--- config.mk ---
export PLATFORM = asap7
export DESIGN_NAME = posit_csr_slave
export DESIGN_NICKNAME = d
export VERILOG_FILES = /design/src/rtl/posit_csr_pkg.sv /design/src/rtl/posit_csr_regs.sv /design/src/rtl/posit_csr_slave.sv
export SDC_FILE = /design/constraint.sdc
export NUM_CORES = 1
export LEC_CHECK = 0
export ABC_AREA = 1
export BUFFER_PORTS_ARGS = -buffer_cell BUFx2_ASAP7_75t_R
export CAP_MARGIN = 20
export CORE_MARGIN = 1
export CORE_UTILIZATION = 53
export CORNER = BC
export DETAILED_ROUTE_END_ITERATION = 10
export HOLD_SLACK_MARGIN = 3.0
export PLACE_DENSITY = 0.78
export SETUP_SLACK_MARGIN = 5.0
export SYNTH_ARGS = -nofsm -noshare
export SYNTH_HDL_FRONTEND = slang
export SYNTH_SLANG_ARGS = --single-unit
--- constraint.sdc ---
# times in ps, capacitances in fF
create_clock -name clock -period 270 [get_ports clock]
set_input_delay 54 -clock clock [delete_from_list [all_inputs] [get_ports clock]]
set_output_delay 54 -clock clock [all_outputs]
set_load 1 [all_outputs]
--- src/rtl/posit_csr_pkg.sv ---
`default_nettype none
// ============================================================================
//  Module      : posit_csr_pkg
//  Description : Shared definitions for the posit coprocessor CSR slave:
//                register word addresses, CTRL/STATUS bit positions,
//                the ID constant and the sequencing FSM state encoding.
//  Revision    : 1.0 - initial release
// ============================================================================
package posit_csr_pkg;

    // Register word addresses on the Avalon-MM slave
    localparam logic [2:0] c_ADDR_NUM1    = 3'd0;
    localparam logic [2:0] c_ADDR_NUM2    = 3'd1;
    localparam logic [2:0] c_ADDR_CTRL    = 3'd2;
    localparam logic [2:0] c_ADDR_STATUS  = 3'd3;
    localparam logic [2:0] c_ADDR_RESULT  = 3'd4;
    localparam logic [2:0] c_ADDR_CYCLES  = 3'd5;
    localparam logic [2:0] c_ADDR_TIMEOUT = 3'd6;
    localparam logic [2:0] c_ADDR_ID      = 3'd7;

    // CTRL bit positions
    localparam int c_CTRL_START  = 0;
    localparam int c_CTRL_IRQ_EN = 1;
    localparam int c_CTRL_CLR    = 2;

    // STATUS bit positions
    localparam int c_STAT_BUSY      = 0;
    localparam int c_STAT_DONE      = 1;
    localparam int c_STAT_TIMEOUT   = 2;
    localparam int c_STAT_OVF       = 3;
    localparam int c_STAT_OPCNT_LSB = 8;

    localparam logic [31:0] c_ID_VALUE = 32'h9051_7001;

    typedef enum logic [1:0] {
        IDLE  = 2'd0,
        ISSUE = 2'd1,
        WAIT  = 2'd2
    } state_t;

endpackage
`default_nettype wire

--- src/rtl/posit_csr_regs.sv ---
`default_nettype none
// ============================================================================
//  Module      : posit_csr_regs
//  Description : Address decode and read multiplexer of the posit CSR slave.
//                Purely combinational; storage lives in posit_csr_slave.
//  Ports       : i_address/i_read/i_write  - Avalon-MM command
//                i_* status/register values - current register contents
//                o_wr_*                     - qualified write strobes
//                o_rd_result                - RESULT read strobe
//                o_rdata                    - read data for the addressed word
//  Revision    : 1.0 - initial release
// ============================================================================
module posit_csr_regs
    import posit_csr_pkg::*;
#(
    parameter int DATA_W = 32
) (
    input  logic [2:0]        i_address,
    input  logic              i_read,
    input  logic              i_write,
    input  logic              i_busy,
    input  logic              i_done,
    input  logic              i_timeout,
    input  logic              i_ovf,
    input  logic              i_irq_en,
    input  logic [7:0]        i_op_count,
    input  logic [DATA_W-1:0] i_num1,
    input  logic [DATA_W-1:0] i_num2,
    input  logic [DATA_W-1:0] i_result,
    input  logic [15:0]       i_cycles,
    input  logic [15:0]       i_tmo,
    output logic              o_wr_num1,
    output logic              o_wr_num2,
    output logic              o_wr_ctrl,
    output logic              o_wr_tmo,
    output logic              o_rd_result,
    output logic [DATA_W-1:0] o_rdata
);

    // A read and a write in the same cycle: the read is served, the write dropped
    logic w_wr;
    assign w_wr = i_write & ~i_read;

    assign o_wr_num1   = w_wr && (i_address == c_ADDR_NUM1);
    assign o_wr_num2   = w_wr && (i_address == c_ADDR_NUM2);
    assign o_wr_ctrl   = w_wr && (i_address == c_ADDR_CTRL);
    assign o_wr_tmo    = w_wr && (i_address == c_ADDR_TIMEOUT);
    assign o_rd_result = i_read && (i_address == c_ADDR_RESULT);

    always_comb begin
        o_rdata = '0;
        case (i_address)
            c_ADDR_NUM1:    o_rdata = i_num1;
            c_ADDR_NUM2:    o_rdata = i_num2;
            c_ADDR_CTRL:    o_rdata[c_CTRL_IRQ_EN] = i_irq_en;
            c_ADDR_STATUS: begin
                o_rdata[c_STAT_BUSY]    = i_busy;
                o_rdata[c_STAT_DONE]    = i_done;
                o_rdata[c_STAT_TIMEOUT] = i_timeout;
                o_rdata[c_STAT_OVF]     = i_ovf;
                o_rdata[c_STAT_OPCNT_LSB +: 8] = i_op_count;
            end
            c_ADDR_RESULT:  o_rdata = i_result;
            c_ADDR_CYCLES:  o_rdata[15:0] = i_cycles;
            c_ADDR_TIMEOUT: o_rdata[15:0] = i_tmo;
            default:        o_rdata = DATA_W'(c_ID_VALUE);
        endcase
    end

endmodule
`default_nettype wire

--- src/rtl/posit_csr_slave.sv ---
`default_nettype none
// ============================================================================
//  Module      : posit_csr_slave
//  Description : Avalon-MM CSR slave that feeds two operands to a posit core,
//                waits for its result with a cycle counter / timeout, and
//                raises an optional completion interrupt. DATA_W >= 16.
//  Ports       : clock, reset_n          - clock, async active-low reset
//                avs_*                   - Avalon-MM slave (read latency 1)
//                core_num1/2, core_valid - operand request to the core
//                core_ready              - core accepts the request
//                core_result(_valid)     - result from the core
//                irq                     - done & irq_en, registered
//  Revision    : 1.0 - initial release
// ============================================================================
module posit_csr_slave
    import posit_csr_pkg::*;
#(
    parameter int          DATA_W      = 32,
    parameter logic [15:0] TMO_DEFAULT = 16'h0400
) (
    input  logic              clock,
    input  logic              reset_n,
    input  logic [2:0]        avs_address,
    input  logic              avs_read,
    input  logic              avs_write,
    input  logic [DATA_W-1:0] avs_writedata,
    output logic [DATA_W-1:0] avs_readdata,
    output logic              avs_readdatavalid,
    output logic [DATA_W-1:0] core_num1,
    output logic [DATA_W-1:0] core_num2,
    output logic              core_valid,
    input  logic              core_ready,
    input  logic [DATA_W-1:0] core_result,
    input  logic              core_result_valid,
    output logic              irq
);

    state_t            r_state, w_state_next;
    logic [DATA_W-1:0] r_num1, r_num2, r_result;
    logic [15:0]       r_cycles, r_tmo, r_cnt;
    logic [7:0]        r_op_count;
    logic              r_irq_en, r_done, r_timeout, r_ovf;

    logic              w_wr_num1, w_wr_num2, w_wr_ctrl, w_wr_tmo, w_rd_result;
    logic [DATA_W-1:0] w_rdata;
    logic              w_busy, w_start, w_start_ok, w_clr;
    logic              w_complete, w_abort, w_tmo_hit;
    logic [15:0]       w_cnt_next;

    posit_csr_regs #(.DATA_W(DATA_W)) u_regs (
        .i_address   (avs_address),
        .i_read      (avs_read),
        .i_write     (avs_write),
        .i_busy      (w_busy),
        .i_done      (r_done),
        .i_timeout   (r_timeout),
        .i_ovf       (r_ovf),
        .i_irq_en    (r_irq_en),
        .i_op_count  (r_op_count),
        .i_num1      (r_num1),
        .i_num2      (r_num2),
        .i_result    (r_result),
        .i_cycles    (r_cycles),
        .i_tmo       (r_tmo),
        .o_wr_num1   (w_wr_num1),
        .o_wr_num2   (w_wr_num2),
        .o_wr_ctrl   (w_wr_ctrl),
        .o_wr_tmo    (w_wr_tmo),
        .o_rd_result (w_rd_result),
        .o_rdata     (w_rdata)
    );

    assign w_busy     = (r_state != IDLE);
    assign w_start    = w_wr_ctrl & avs_writedata[c_CTRL_START];
    assign w_start_ok = w_start & ~w_busy;
    assign w_clr      = w_wr_ctrl & avs_writedata[c_CTRL_CLR];

    // w_cnt_next counts the current busy cycle as well, so CYCLES reports the
    // full number of cycles spent in ISSUE+WAIT including the completion cycle,
    // and a TIMEOUT of N aborts at the end of the N-th busy cycle.
    assign w_cnt_next = (r_cnt == 16'hFFFF) ? r_cnt : r_cnt + 16'd1;
    assign w_tmo_hit  = (r_tmo != 16'd0) && (w_cnt_next == r_tmo);

    always_comb begin
        w_state_next = r_state;
        core_valid   = 1'b0;
        w_complete   = 1'b0;
        w_abort      = 1'b0;
        case (r_state)
            IDLE: begin
                if (w_start) w_state_next = ISSUE;
            end
            ISSUE: begin
                core_valid = 1'b1;
                if (w_tmo_hit) begin
                    w_abort      = 1'b1;
                    w_state_next = IDLE;
                end else if (core_ready) begin
                    w_state_next = WAIT;
                end
            end
            WAIT: begin
                // A result arriving on the timeout cycle is still accepted
                if (core_result_valid) begin
                    w_complete   = 1'b1;
                    w_state_next = IDLE;
                end else if (w_tmo_hit) begin
                    w_abort      = 1'b1;
                    w_state_next = IDLE;
                end
            end
            default: w_state_next = IDLE;
        endcase
    end

    // FSM, operands, counter and result capture
    always_ff @(posedge clock or negedge reset_n) begin
        if (!reset_n) begin
            r_state    <= IDLE;
            r_num1     <= '0;
            r_num2     <= '0;
            r_result   <= '0;
            r_cycles   <= '0;
            r_op_count <= '0;
            r_cnt      <= '0;
            r_tmo      <= TMO_DEFAULT;
            r_irq_en   <= 1'b0;
            core_num1  <= '0;
            core_num2  <= '0;
        end else begin
            r_state <= w_state_next;
            if (w_wr_num1 && !w_busy) r_num1 <= avs_writedata;
            if (w_wr_num2 && !w_busy) r_num2 <= avs_writedata;
            if (w_wr_tmo)  r_tmo    <= avs_writedata[15:0];
            if (w_wr_ctrl) r_irq_en <= avs_writedata[c_CTRL_IRQ_EN];
            if (w_start_ok) begin
                core_num1 <= r_num1;
                core_num2 <= r_num2;
                r_cnt     <= '0;
            end else if (w_busy) begin
                r_cnt <= w_cnt_next;
            end
            if (w_complete) begin
                r_result   <= core_result;
                r_cycles   <= w_cnt_next;
                r_op_count <= r_op_count + 8'd1;
            end
        end
    end

    // Status flags: a same-cycle set always beats a clear
    always_ff @(posedge clock or negedge reset_n) begin
        if (!reset_n) begin
            r_done    <= 1'b0;
            r_timeout <= 1'b0;
            r_ovf     <= 1'b0;
            irq       <= 1'b0;
        end else begin
            if (w_complete || w_abort)
                r_done <= 1'b1;
            else if (w_clr || w_rd_result || w_start_ok)
                r_done <= 1'b0;

            if (w_abort)
                r_timeout <= 1'b1;
            else if (w_clr || w_start_ok)
                r_timeout <= 1'b0;

            if (w_start && w_busy)
                r_ovf <= 1'b1;
            else if (w_clr)
                r_ovf <= 1'b0;

            irq <= r_done & r_irq_en;
        end
    end

    // Read channel: fixed one-cycle latency, data held until the next read
    always_ff @(posedge clock or negedge reset_n) begin
        if (!reset_n) begin
            avs_readdata      <= '0;
            avs_readdatavalid <= 1'b0;
        end else begin
            avs_readdatavalid <= avs_read;
            if (avs_read) avs_readdata <= w_rdata;
        end
    end

endmodule
`default_nettype wire
Word level (Yosys, flattened, before mapping)
Index checks and enable logic that the tools add are counted.
{"block": "totals", "reg_bits": 256, "out_inout_bits": 99}
{"block": "op_classes", "n_addsub": 2, "eq_ne": 13, "n_mux": 27, "bitwise_logic": 7, "n_reduce_logical": 24}
{"operator": "16-bit one-hot mux with 4 select lines", "count": 1}
{"operator": "8-bit one-hot mux with 7 select lines", "count": 1}
{"operator": "16-bit 2-to-1 mux", "count": 3}
{"operator": "4-bit one-hot mux with 5 select lines", "count": 1}
{"operator": "16-bit by 1-bit adder with 16-bit output, second input constant", "count": 1}
{"operator": "16-bit equality test", "count": 1}
{"operator": "16-bit equality test, second input constant", "count": 1}
{"operator": "16-bit nonzero test", "count": 1}
{"operator": "1-bit one-hot mux with 7 select lines", "count": 2}
{"operator": "2-bit one-hot mux with 6 select lines", "count": 1}
{"operator": "1-bit 2-to-1 mux", "count": 11}
{"operator": "2-bit 2-to-1 mux", "count": 5}
{"operator": "2-bit nonzero test", "count": 5}
{"operator": "3-bit equality test, second input constant", "count": 3}
{"operator": "1-bit logical AND", "count": 9}
{"operator": "8-bit by 1-bit adder with 8-bit output, second input constant", "count": 1}
{"operator": "3-bit by 2-bit equality test with 1-bit output, second input constant", "count": 2}
{"operator": "3-bit inequality test, second input constant", "count": 2}
{"operator": "2-bit one-hot mux with 3 select lines", "count": 1}
{"operator": "1-bit AND", "count": 5}
{"operator": "1-bit logical OR", "count": 4}
{"operator": "4-bit OR reduction", "count": 1}
{"operator": "3-bit by 1-bit equality test with 1-bit output, second input constant", "count": 1}
{"operator": "3-bit logical NOT", "count": 1}
{"operator": "other kinds (8)", "count": 9}

Longest topological paths before layout
Gate-level depths: netlist (run 1).
{"block": "logic_depth", "ltp_word": 9, "mapped_depth": 14}

Modules after synthesis
Synthesis (run 1) repeated with hierarchy kept, for this count alone.
{"block": "unflattened", "cells_unflattened": 1526, "hier_area_um2": 202.400}
{"module": "posit_csr_slave", "instances": 1, "cells_per_inst": 1239, "area_each_um2": 174.421}
{"module": "posit_csr_regs", "instances": 1, "cells_per_inst": 287, "area_each_um2": 27.979}

Worst setup path after synthesis (run 1)
No wires, ideal clock.
{"block": "synth_timing", "kind": "flip-flop to flip-flop", "start": "reg r_cnt[12]", "end": "reg r_state[0]", "setup_ps": 15.1, "t_arrival_ps": 254.4, "required_time_ps": 254.9, "setup_slack_ps": 0.5, "path_stages_with_launch": 14, "n_path_buf": 0, "period_less_slack_ps": 269.5, "cell_sequence": "DFFASRHQNx1 NOR2x2 NAND2x1 NOR2x2 NAND2x2 INVx2 AOI21x1 XOR2x2 NAND3x1 NOR2x2 AOI21x1 INVx1 NAND2x1 OAI21x1"}
{"block": "synth_between", "elab_chain_cells": 6, "word_cells_on_any_way": 10, "classes_between": "1 x add/sub; 4 x eq/ne; 3 x mux; 2 x reduce/logical"}
{"element": "start, declared", "line_no": "posit_csr_slave.sv:40", "source": "logic [15:0] r_cycles, r_tmo, r_cnt;"}
{"element": "start signal, assigned", "line_no": "posit_csr_slave.sv:141", "source": "r_cnt <= w_cnt_next;"}
{"element": "16-bit by 1-bit adder with 16-bit output / 16-bit equality test (equally long branches)", "line_no": "posit_csr_slave.sv:81", "source": "assign w_cnt_next = (r_cnt == 16'hFFFF) ? r_cnt : r_cnt + 16'd1;"}
{"element": "16-bit 2-to-1 mux *", "line_no": "posit_csr_slave.sv:81"}
{"element": "16-bit equality test *", "line_no": "posit_csr_slave.sv:82", "source": "assign w_tmo_hit = (r_tmo != 16'd0) && (w_cnt_next == r_tmo);"}
{"element": "1-bit logical AND *", "line_no": "posit_csr_slave.sv:82"}
{"element": "3-bit inequality test (no source line) / 2-bit 2-to-1 mux (equally long branches)"}
{"element": "3-bit AND reduction (no source line) / 2-bit one-hot mux with 3 select lines (equally long branches)"}
{"element": "end signal, assigned", "line_no": "posit_csr_slave.sv:131", "source": "r_state <= w_state_next;"}
{"element": "end, declared", "line_no": "posit_csr_slave.sv:38", "source": "state_t r_state, w_state_next;"}
Mark *: on every way between the ends. The rest lies on a longest branch, timed or not.
A chain may end at the register's enable or synchronous reset.

Worst setup path in the final report (run 1)
{"block": "layout_timing", "start": "reg r_cnt[0]", "end": "reg r_state[0]"}
The elaborated chain is that of the path after synthesis.

==> results_dict.tcl, run 1 <==
set metrics [dict create \
    drt-vias-per-instance 7.03 \
    drt_iter0_markers 380 \
    cts_sinks 256 \
    path_cells "NOR2x2, NAND2x2, NOR2x2, BUFx4f, AND2x2, OAI21x1, XOR2x2, NAND3x1, NOR2x2, AOI21x1, INVx1, NAND2x1, OAI21x1" \
    reg2reg_depth 13 \
    cp_num_buf_inv 2 \
    hold_depth 3 \
    finalHoldViolations 0 \
    cp-end-kind "flip-flop" \
    first_global_vias 12213 \
    yosys-top-cells-area "DFFASRHQNx1 53%, NOR2x1 10%, AO21x1 9.3%, INVx1 4.5%, BUFx2 2.4%" \
    nFillCells 1687 \
    async_reset_ff_share_pct 100 \
    seq_power_share_pct 46.0 \
    p_per_area_nw_per_um2 25400 \
    design.core.area_um2 340 \
    yosysWarningCount 1 \
    period_needed_ps 259 \
    synth_top_area_share_pct 53.1 \
    grt_pass1_wl_um 6670 \
    swShare_pct 33.2 \
    clock.fmax_ghz 3.86 \
    num_rows 68 \
    min_path_type "in2reg" \
    gr-total-overflow 0 \
    htreeDepth 1 \
    rsz0062_at_grt "true" \
    slowest_delay_ps 52 \
    gp_congestion 0.596 \
    drcViolationCount 0 \
    synthCells 1219 \
    regArea_um2 97.0 \
    m2_length_um 1410 \
    fp.dieW_um 20.6 \
    cpMostUsedCell "NOR2x2" \
    finalSetupViolations 0 \
    routedWlPerCell_um 2.24 \
    setup_tns_ps 0 \
    drive_gt1_share_pct 29.4 \
    drv_cap 0 \
    pwr-share-clk_pct 19.9 \
    clk_pin_slew_ps 12 \
    crit_arrival_ps 318 \
    wl_m4_um 635 \
    fin_ws_ps 10.7 \
    pre_cts_slack_ps 9.33 \
    yosys.area.top_type "DFFASRHQNx1" \
    hold_start "avs_writedata[17]" \
    synth_top_flop_cell "DFFASRHQNx1" \
    fin_nets 1875 \
    die_area_um2 423 \
    synth_fa_ha_area_share_pct 0 \
    rr_endpoint "r_state[0]$_DFFE_PN0P_" \
    syn_area_per_cell_um2 0.150 \
    die_h_um 20.6 \
    dr_total_vias 13752 \
    leakage_nw 108 \
    worst_pin_slew_ps 197 \
    synth_comb_area_leader "compound AO/OA/AOI/OAI gates" \
    final_util_pct 67.5 \
    yosysSeqAreaShare_pct 53.1 \
    place_inst 1782 \
    synth-simple-area-share_pct 17.0 \
    num_antenna_cells 0 \
    grt_max_degree 68 \
    holdPathEnd "r_num2[17]$_DFFE_PN0P_" \
    synth_xor_area_share_pct 2.02 \
    io_buffers 171 \
    rrSetupSlack_ps 11 \
    dr_wl_m3_um 2180 \
    crit_fanout 6 \
    initial_core_util_pct 53.8 \
    cts_buffer_depth 3 \
    worst_slew_margin_rel_pct 38.4 \
    power.switching_mw 1.93 \
    drtPass1Iterations 4 \
    critPathTopFamily "simple AND/OR/NAND/NOR gates" \
    ant_nets 0 \
    yosys.cell_types.count 33 \
    drv_slew 0 \
    syn_to_final_growth_pct 25.5 \
    synth_seq_cells 256 \
    numCtsBuffers 29 \
    status "complete, no violations" \
    comb_power_share_pct 34.1 \
    synth_compound_area_share_pct 20.7 \
    drt-total-wl_um 4390 \
    p_total_mw 5.82 \
    grt_usage_pct 12.3 \
    p_int_mw 3.89 \
    cts_tree "done" \
    critical_path_required_ps 329 \
    slowest_stage "DFFASRHQNx1" \
    root_buffer "BUFx4" \
    netlist_area_um2 183 \
    ir_drop_uv 7730 \
    startpoint_type "flip-flop" \
    stdcell_count 1956 \
    regToRegStartpoint "r_cnt[0]$_DFFE_PN0P_" \
    dp_hpwl_um 3130 \
    fin_skew_ps 5.54 \
    multiInputGateArea_um2 73.2 \
    period_share_pct 96.0 \
    criticalPathCategory "reg2reg" \
    insertion_delay_ps 75 \
    num_io_pins 172 \
]
-- power by group through the flow --
stage	sequential, mW	combinational [mW]	clock [mW]
global placement	2.69	1.91	0
CTS	2.67	1.97	1.16
finish	2.68	1.99	1.16
floorplan	2.62	1.45	0
global route	2.70	2.08	1.20
detailed placement	2.70	1.93	0
-- cells by family after synthesis --
group / after synthesis
and+or+nand+nor: 330
xor gates and xnor gates: 23
buffers and inverters: 252
other: 1
AOI/OAI and AO/OA: 357
DFF: 256
-- what timing repair did --
item / 4_1_cts / 5_1_grt
endpoints found under the hold margin: 128 / 22
resized for setup: 0 / 6
gates cloned: 0 / 1
pin swaps: 1 / 23
setup buffers: 1 / 18
setup endpoints to repair: 2 / 4
hold buffers: 86 / 19
-- layer usage --
layer	global-route usage (%)	vias to the layer above	part of all wire [%]
M7	0	-	0
M6	0	0	0
M5	2.84	2	3.7
M4	3.21	167	14
M3	25.1	1185	50
M2	29.1	7531	32
M1	-	4867	-
-- per-stage QoR --
stage / area, µm² / hold slack [ps]
after floorplan: 194 / 28.2
after global placement: 213 / 39.2
after detailed placement: 213 / 39.4
after CTS: 226 / 3.02
after global routing: 229 / 3.12
final: 229 / 5.90
-- area by class of cell --
type / instances / share of cell area [%]
multi-input combinational: 710 / 31.9
clock buffer: 49 / 3.14
tie: 256 / 4.88
timing repair buffer: 359 / 12.4
sequential: 256 / 42.3
tap: 136 / 1.73
inverter: 190 / 3.64
-- placed cells by master, fill, tap and decap left out, types with 12 or more instances in the layout --
master	instances
OAI21x1	18
OA22x2	26
DFFASRHQNx1	256
AO21x1	195
TIEHIx1	256
NAND3x1	12
OA21x2	28
NAND2x1	35
NOR2x1	206
BUFx8	30
AO22x1	15
BUFx3	63
INVx1	187
AOI21x1	18
BUFx2	289
XOR2x2	23
AND3x1	25
AOI22x1	25
AND2x2	13
BUFx6f	18
-- cell usage after synthesis, types with 2 or more instances --
library cell and count:
AOI22x1 25, AO221x1 4, NAND2x1 40, INVx2 2
OA22x2 26, INVx1 188, AND4x1 6, OAI22x1 8
BUFx2 60, OAI21x1 18, NAND3x1 12, AO32x1 7
NOR3x1 4, NOR2x2 6, AO21x1 195, OA211x2 11
DFFASRHQNx1 256, AOI21x1 18, AND3x1 26, AO22x1 15
OA21x2 28, NAND2x2 5, XOR2x2 23, OR4x1 8
NOR2x1 208, AND2x2 13
-- worst reg2reg max path: stages, from the launching register on --
cell	delay, ps
DFFASRHQNx1	52
NOR2x2	15
NAND2x2	18
NOR2x2	17
BUFx4f	20
AND2x2	17
OAI21x1	14
XOR2x2	29
NAND3x1	10
NOR2x2	14
AOI21x1	13
INVx1	10
NAND2x1	8
OAI21x1	10
-- worst max-delay path by stage --
stage	startpoint	to	slack [ps]	cells past startpoint
after CTS	r_cnt[9]$_DFFE_PN0P_	r_state[0]$_DFFE_PN0P_	4	13
after detailed placement	r_cnt[2]$_DFFE_PN0P_	r_state[1]$_DFFE_PN0P_	9	12
after global routing	r_cnt[0]$_DFFE_PN0P_	r_state[1]$_DFFE_PN0P_	2	12
after global placement	r_cnt[4]$_DFFE_PN0P_	r_done$_DFFE_PN0P_	13	12
final	r_cnt[0]$_DFFE_PN0P_	r_state[0]$_DFFE_PN0P_	11	13
after floorplan	avs_read	core_num1[10]$_DFFE_PN0P_	4	10
-- registers in the layout (all words and copies together), names as in the netlist, 8 cells and up --
name and count:
core_num2 32, r_result 32, r_num2 32, r_num1 32
core_num1 32, r_op_count 8, r_tmo 16, r_cycles 16
avs_readdata 32, r_cnt 16
Power figures use the tool's default switching activity.
==> inputs of run 2 (changes only) <==
- RECOVER_POWER: default -> 50
==> run 2 against run 1 <==
Effect of this change:
- combinational power about the same
- clock skew fell by 0.34 ps
- final area fell by 0.35%
- non-clock buffer count unchanged
- wire length is 0.21% higher
- setup slack about the same
- register-to-register slack about the same
- clock-buffer cell count did not move
- total power about the same
- clock power barely moved
- largest power group unchanged
==> results_dict.tcl, run 2 (synthesis gave the netlist of run 1 again) <==
set metrics [dict create \
    syn_to_final_growth_pct 25.0 \
    num_io_pins 172 \
    design.core.area_um2 340 \
    ir_drop_uv 7760 \
    dr_total_vias 13851 \
    fin_skew_ps 5.20 \
    drtPass1Iterations 4 \
    clock.fmax_ghz 3.86 \
    grtUsagem3_pct 25.1 \
    multiInputGateArea_um2 73.1 \
    grt_usage_pct 12.3 \
    p_per_area_nw_per_um2 25400 \
    numCtsBuffers 29 \
    regArea_um2 97.0 \
    criticalPathCategory "reg2reg" \
    drt_iter0_markers 344 \
    m2_length_um 1410 \
    grtUsagem4_pct 3.21 \
    ant_nets 0 \
    fin_nets 1875 \
    worst_pin_slew_ps 267 \
    placed_area_um2 213 \
    first_global_vias 12213 \
    final_common_cell "BUFx2" \
    die_area_um2 423 \
    crit_arrival_ps 318 \
    period_needed_ps 259 \
    busiest_layer "M2" \
    routedWlPerCell_um 2.25 \
    wl_m4_um 635 \
    final_cell_mix "312 x BUFx2, 256 x DFFASRHQNx1, 256 x TIEHIx1, 206 x NOR2x1, 195 x AO21x1" \
    gp_congestion 0.596 \
    drv_slew 0 \
    setup_tns_ps 0 \
    finalSetupViolations 0 \
    grt_pass1_wl_um 6670 \
    num_antenna_cells 0 \
    io_buffers 171 \
    gr-total-overflow 0 \
    grt_util_m2_pct 29.1 \
    startpoint_type "flip-flop" \
    leakage_nw 107 \
    crit_fanout 6 \
    insertion_delay_ps 75 \
    drt-vias-per-instance 7.08 \
    cts_buffer_depth 3 \
    drt-total-wl_um 4400 \
    nFillCells 1699 \
    dp_hpwl_um 3130 \
    min_path_type "in2reg" \
    drv_cap 0 \
    worst_slew_margin_rel_pct 16.6 \
    critical_path_required_ps 329 \
    finalHoldViolations 0 \
    root_buffer "BUFx4" \
    p_total_mw 5.82 \
    rsz0062_at_grt "true" \
    status "complete, no violations" \
    cp-end-kind "flip-flop" \
    grt_max_degree 68 \
    clk_pin_slew_ps 12 \
    htreeDepth 1 \
    drcViolationCount 0 \
    final_area_um2 229 \
    period_share_pct 96.0 \
    fp.dieW_um 20.6 \
    cts_tree "done" \
    die_h_um 20.6 \
    num_rows 68 \
    initial_core_util_pct 53.8 \
    drive_gt1_share_pct 29.2 \
    dr_wl_m3_um 2190 \
    cts_sinks 256 \
]
[run 2: through the flow]
step | cells | utilization, % | setup WS [ps] | hold WS (ps)
6_report | 1956 | 67.2 | 10.7 | 5.17
5_1_grt | 1956 | 67.2 | 1.67 | 3.12
4_1_cts | 1918 | 66.5 | 3.90 | 3.02
3_5_place_dp | 1782 | 62.5 | 9.33 | 39.4
3_3_place_gp | 1782 | 62.5 | 13.3 | 39.2
2_1_floorplan | 1474 | - | 4.44 | 28.2
[run 2: final cells by class]
cell class | instances | area share, %
Sequential cell | 256 | 42.4
Multi-Input combinational cell | 710 | 32.0
Tie cell | 256 | 4.90
Inverter | 190 | 3.65
Clock buffer | 49 | 3.15
Timing Repair Buffer | 359 | 12.1
Tap cell | 136 | 1.73
[run 2: critical path, stage by stage (launching register included)]
cell and delay, ps:
DFFASRHQNx1 52, NOR2x2 14, NAND2x2 17, NOR2x2 17, BUFx4f 20, AND2x2 17
OAI21x1 14, XOR2x2 28, NAND3x1 10, NOR2x2 14, AOI21x1 11, INVx1 10
NAND2x1 7, OAI21x1 9
[run 2: worst paths after layout]
| check | slack, ps | cells after the start | start | end |
|---|---|---|---|---|
| worst max-delay path | 11 | 13 | r_cnt[0]$_DFFE_PN0P_ | r_state[0]$_DFFE_PN0P_ |
| min in group asynchronous | 42 | 3 | reset_n | avs_readdata[5]$_DFFE_PN0P_ |
| worst min register to register | 40 | 1 | avs_readdata[27]$_DFFE_PN0P_ | avs_readdata[27]$_DFFE_PN0P_ |
| worst max register to register | 11 | 13 | r_cnt[0]$_DFFE_PN0P_ | r_state[0]$_DFFE_PN0P_ |
| max in group asynchronous | 89 | 4 | reset_n | core_num1[25]$_DFFE_PN0P_ |
| worst min-delay path | 5 | 3 | avs_writedata[17] | r_num2[17]$_DFFE_PN0P_ |
[run 2: metal layers]
metal,vias up,part of all wire (%)
M7,-,0.023
M6,3,0
M5,5,3.5
M4,165,14
M3,1171,50
M2,7640,32
M1,4867,-
[run 2: repair_timing]
action                                 CTS  global route
setup buffers                            1            18
pin swaps                                1            23
setup endpoints to repair                2             4
endpoints found under the hold margin  128            22
gates resized for setup                  0             6
gates cloned                             0             1
hold buffers                            86            19
[run 2: power breakdown]
| part | total [mW] | leakage (nW) | internal, mW | switching (mW) |
|---|---|---|---|---|
| clock network | 1.16 | 6.04 | 0.663 | 0.496 |
| logic | 1.98 | 71.6 | 1.04 | 0.939 |
| registers | 2.68 | 29.3 | 2.18 | 0.497 |
==> inputs of run 3 (changes only) <==
--- a/config.mk
+++ b/config.mk
@@ -11,3 +11,3 @@
 export CORE_MARGIN = 1
-export CORE_UTILIZATION = 53
+export CORE_UTILIZATION = 50
 export CORNER = BC
@@ -15,3 +15,3 @@
 export HOLD_SLACK_MARGIN = 3.0
-export PLACE_DENSITY = 0.78
+export PLACE_DENSITY = 0.74
 export RECOVER_POWER = 50
--- a/constraint.sdc
+++ b/constraint.sdc
@@ -4,2 +4,2 @@
 set_output_delay 54 -clock clock [all_outputs]
-set_load 1 [all_outputs]
+set_load 10 [all_outputs]
==> run 3 against run 2 <==
Effect of this change:
- global-route usage shrank 0.42 points
- die area is 5.4% higher
- critical endpoint unchanged
- sequential share of layout area fell by 0.40 points
- largest cell class unchanged
- clock power rose by 10%
- register-to-register slack gained 3 ps
- non-clock buffer count rose by 12
- clock-buffer cell count is the same
- setup slack improved by 2.9 ps
- maximum frequency increased by 1.1%
- flip-flop and latch count unchanged
- first-iteration DRC count rose by 10%
- via count fell by 1.2%
==> results_dict.tcl, run 3 (synthesis gave the netlist of run 1 again) <==
set metrics [dict create \
    die_h_um 21.1 \
    routedWlPerCell_um 2.24 \
    numCtsBuffers 29 \
    setup_tns_ps 0 \
    grt_usage_pct 11.9 \
    grt_pass1_wl_um 6800 \
    io_buffers 171 \
    regArea_um2 97.0 \
    critical_path_required_ps 330 \
    drcViolationCount 0 \
    cts_tree "done" \
    fp.dieW_um 21.1 \
    insertion_delay_ps 77 \
    startpoint_type "flip-flop" \
    die_area_um2 446 \
    multiInputGateArea_um2 73.1 \
    initial_core_util_pct 50.7 \
    num_antenna_cells 0 \
    root_buffer "BUFx4" \
    drv_slew 0 \
    syn_to_final_growth_pct 26.2 \
    ant_nets 0 \
    regToRegStartpoint "r_cnt[5]$_DFFE_PN0P_" \
    nFillCells 1810 \
    period_needed_ps 256 \
    cts_sinks 256 \
    fin_skew_ps 6.84 \
    gp_congestion 0.610 \
    cp-end-kind "flip-flop" \
    finalHoldViolations 0 \
    finalSetupViolations 0 \
    path_cells "NOR2x1, BUFx3, NAND2x1, NOR2x2, NAND2x1, INVx1, OAI21x1, XOR2x2, NAND3x1, NOR2x2, AOI21x1, INVx1, NAND2x1, OAI21x1" \
    swShare_pct 39.8 \
    hold_depth 3 \
    rsz0062_at_grt "false" \
    final_cell_mix "323 x BUFx2, 256 x DFFASRHQNx1, 256 x TIEHIx1, 205 x NOR2x1, 195 x AO21x1" \
    clk_pin_slew_ps 12 \
    ir_drop_uv 8700 \
    comb_power_share_pct 40.8 \
    dp_hpwl_um 3180 \
    final_common_cell "BUFx2" \
    placed_area_um2 213 \
    pwr-share-clk_pct 19.2 \
    rr_endpoint "r_state[0]$_DFFE_PN0P_" \
    drv_cap 0 \
    seq_power_share_pct 40.0 \
    crit_arrival_ps 316 \
    cts_buffer_depth 3 \
    fin_nets 1887 \
    leakage_nw 109 \
    power.switching_mw 2.66 \
    drt-vias-per-instance 6.93 \
    p_per_area_nw_per_um2 29000 \
    slowest_stage "DFFASRHQNx1" \
    min_path_type "in2reg" \
    cpMostUsedCell "NAND2x1" \
    drive_gt1_share_pct 29.7 \
    rrSetupSlack_ps 14 \
    num_io_pins 172 \
    first_global_vias 12326 \
    final_area_um2 231 \
    p_int_mw 4.02 \
    reg2reg_depth 14 \
    fin_ws_ps 13.6 \
    grt_max_degree 70 \
    pre_cts_slack_ps 6.51 \
    dr_total_vias 13685 \
    status "complete, no violations" \
    drt-total-wl_um 4430 \
    num_rows 70 \
    slowest_delay_ps 45 \
    gr-total-overflow 0 \
    crit_fanout 3 \
    period_share_pct 95.0 \
    drtPass1Iterations 4 \
    worst_pin_slew_ps 283 \
    worst_slew_margin_rel_pct 11.4 \
    design.core.area_um2 360 \
    htreeDepth 1 \
    drt_iter0_markers 380 \
    criticalPathCategory "reg2reg" \
    holdPathEnd "r_num1[14]$_DFFE_PN0P_" \
    hold_start "avs_writedata[14]" \
    clock.fmax_ghz 3.90 \
]
[run 3: changes by cell type in the layout (fill, tap and decap cells not counted), moves of 2 or more]
cell,delta
BUFx2,+11
BUFx8,+6
BUFx3,-5
BUFx12,+2
BUFx6f,-2
INVx3,+2
[run 3: worst max path at each step]
stage                                          end  slack (ps)  cells past startpoint            startpoint
after floorplan           core_num1[0]$_DFFE_PN0P_           4                     10              avs_read
after global placement      r_state[0]$_DFFE_PN0P_           8                     14  r_cnt[2]$_DFFE_PN0P_
after detailed placement    r_state[0]$_DFFE_PN0P_           7                     14  r_cnt[2]$_DFFE_PN0P_
after CTS                   r_state[1]$_DFFE_PN0P_           6                     11  r_cnt[6]$_DFFE_PN0P_
after global routing        r_state[0]$_DFFE_PN0P_           5                     14  r_cnt[5]$_DFFE_PN0P_
final                       r_state[0]$_DFFE_PN0P_          14                     14  r_cnt[5]$_DFFE_PN0P_
[run 3: through the flow]
stage	power (mW)	utilization (%)	std cells	hold slack, ps
global route	6.87	64.1	1974	3.12
floorplan	4.81	-	1474	28.2
global placement	5.34	59.1	1783	39.6
CTS	6.69	63.8	1955	3.12
detailed placement	5.37	59.1	1783	39.3
finish	6.69	64.1	1974	7.52
[run 3: power by group through the flow]
| stage | registers (mW) | logic, mW | clock network (mW) |
|---|---|---|---|
| after floorplan | 2.62 | 2.19 | 0 |
| after global placement | 2.69 | 2.65 | 0 |
| after detailed placement | 2.70 | 2.67 | 0 |
| after CTS | 2.67 | 2.73 | 1.29 |
| after global routing | 2.70 | 2.83 | 1.34 |
| final | 2.67 | 2.73 | 1.28 |
[run 3: area by class of cell]
class | instances | area share [%]
Tie cell | 256 | 4.85
Inverter | 190 | 3.61
Multi-Input combinational cell | 710 | 31.7
Timing Repair Buffer | 371 | 12.5
Clock buffer | 49 | 3.53
Tap cell | 140 | 1.77
Sequential cell | 256 | 42.1
Clock inverter | 2 | 0.0632
[run 3: layer usage]
| metal | wire [µm] | track usage [%] | up-vias |
|---|---|---|---|
| M1 | - | - | 4893 |
| M2 | 1530 | 28.4 | 7580 |
| M3 | 2170 | 24.0 | 1057 |
| M4 | 567 | 2.81 | 155 |
| M5 | 159 | 2.98 | 0 |
| M6 | 0 | 0 | 0 |
| M7 | 0 | 0 | - |
[run 3: timing repair]
item	in CTS	in global routing
endpoints found under the hold margin	139	13
resized for setup	0	4
pin swaps	3	10
setup buffers	3	12
hold buffers	118	7
setup endpoints to repair	4	4
[run 3: worst max-delay path: cells and delay by family, from the launching register on]
kind / cells / cell delay, ps
AO/OA/AOI/OAI: 3 / 35
flip-flops: 1 / 45
XOR/XNOR: 1 / 28
buffers and inverters: 3 / 37
AND/OR/NAND/NOR: 7 / 93
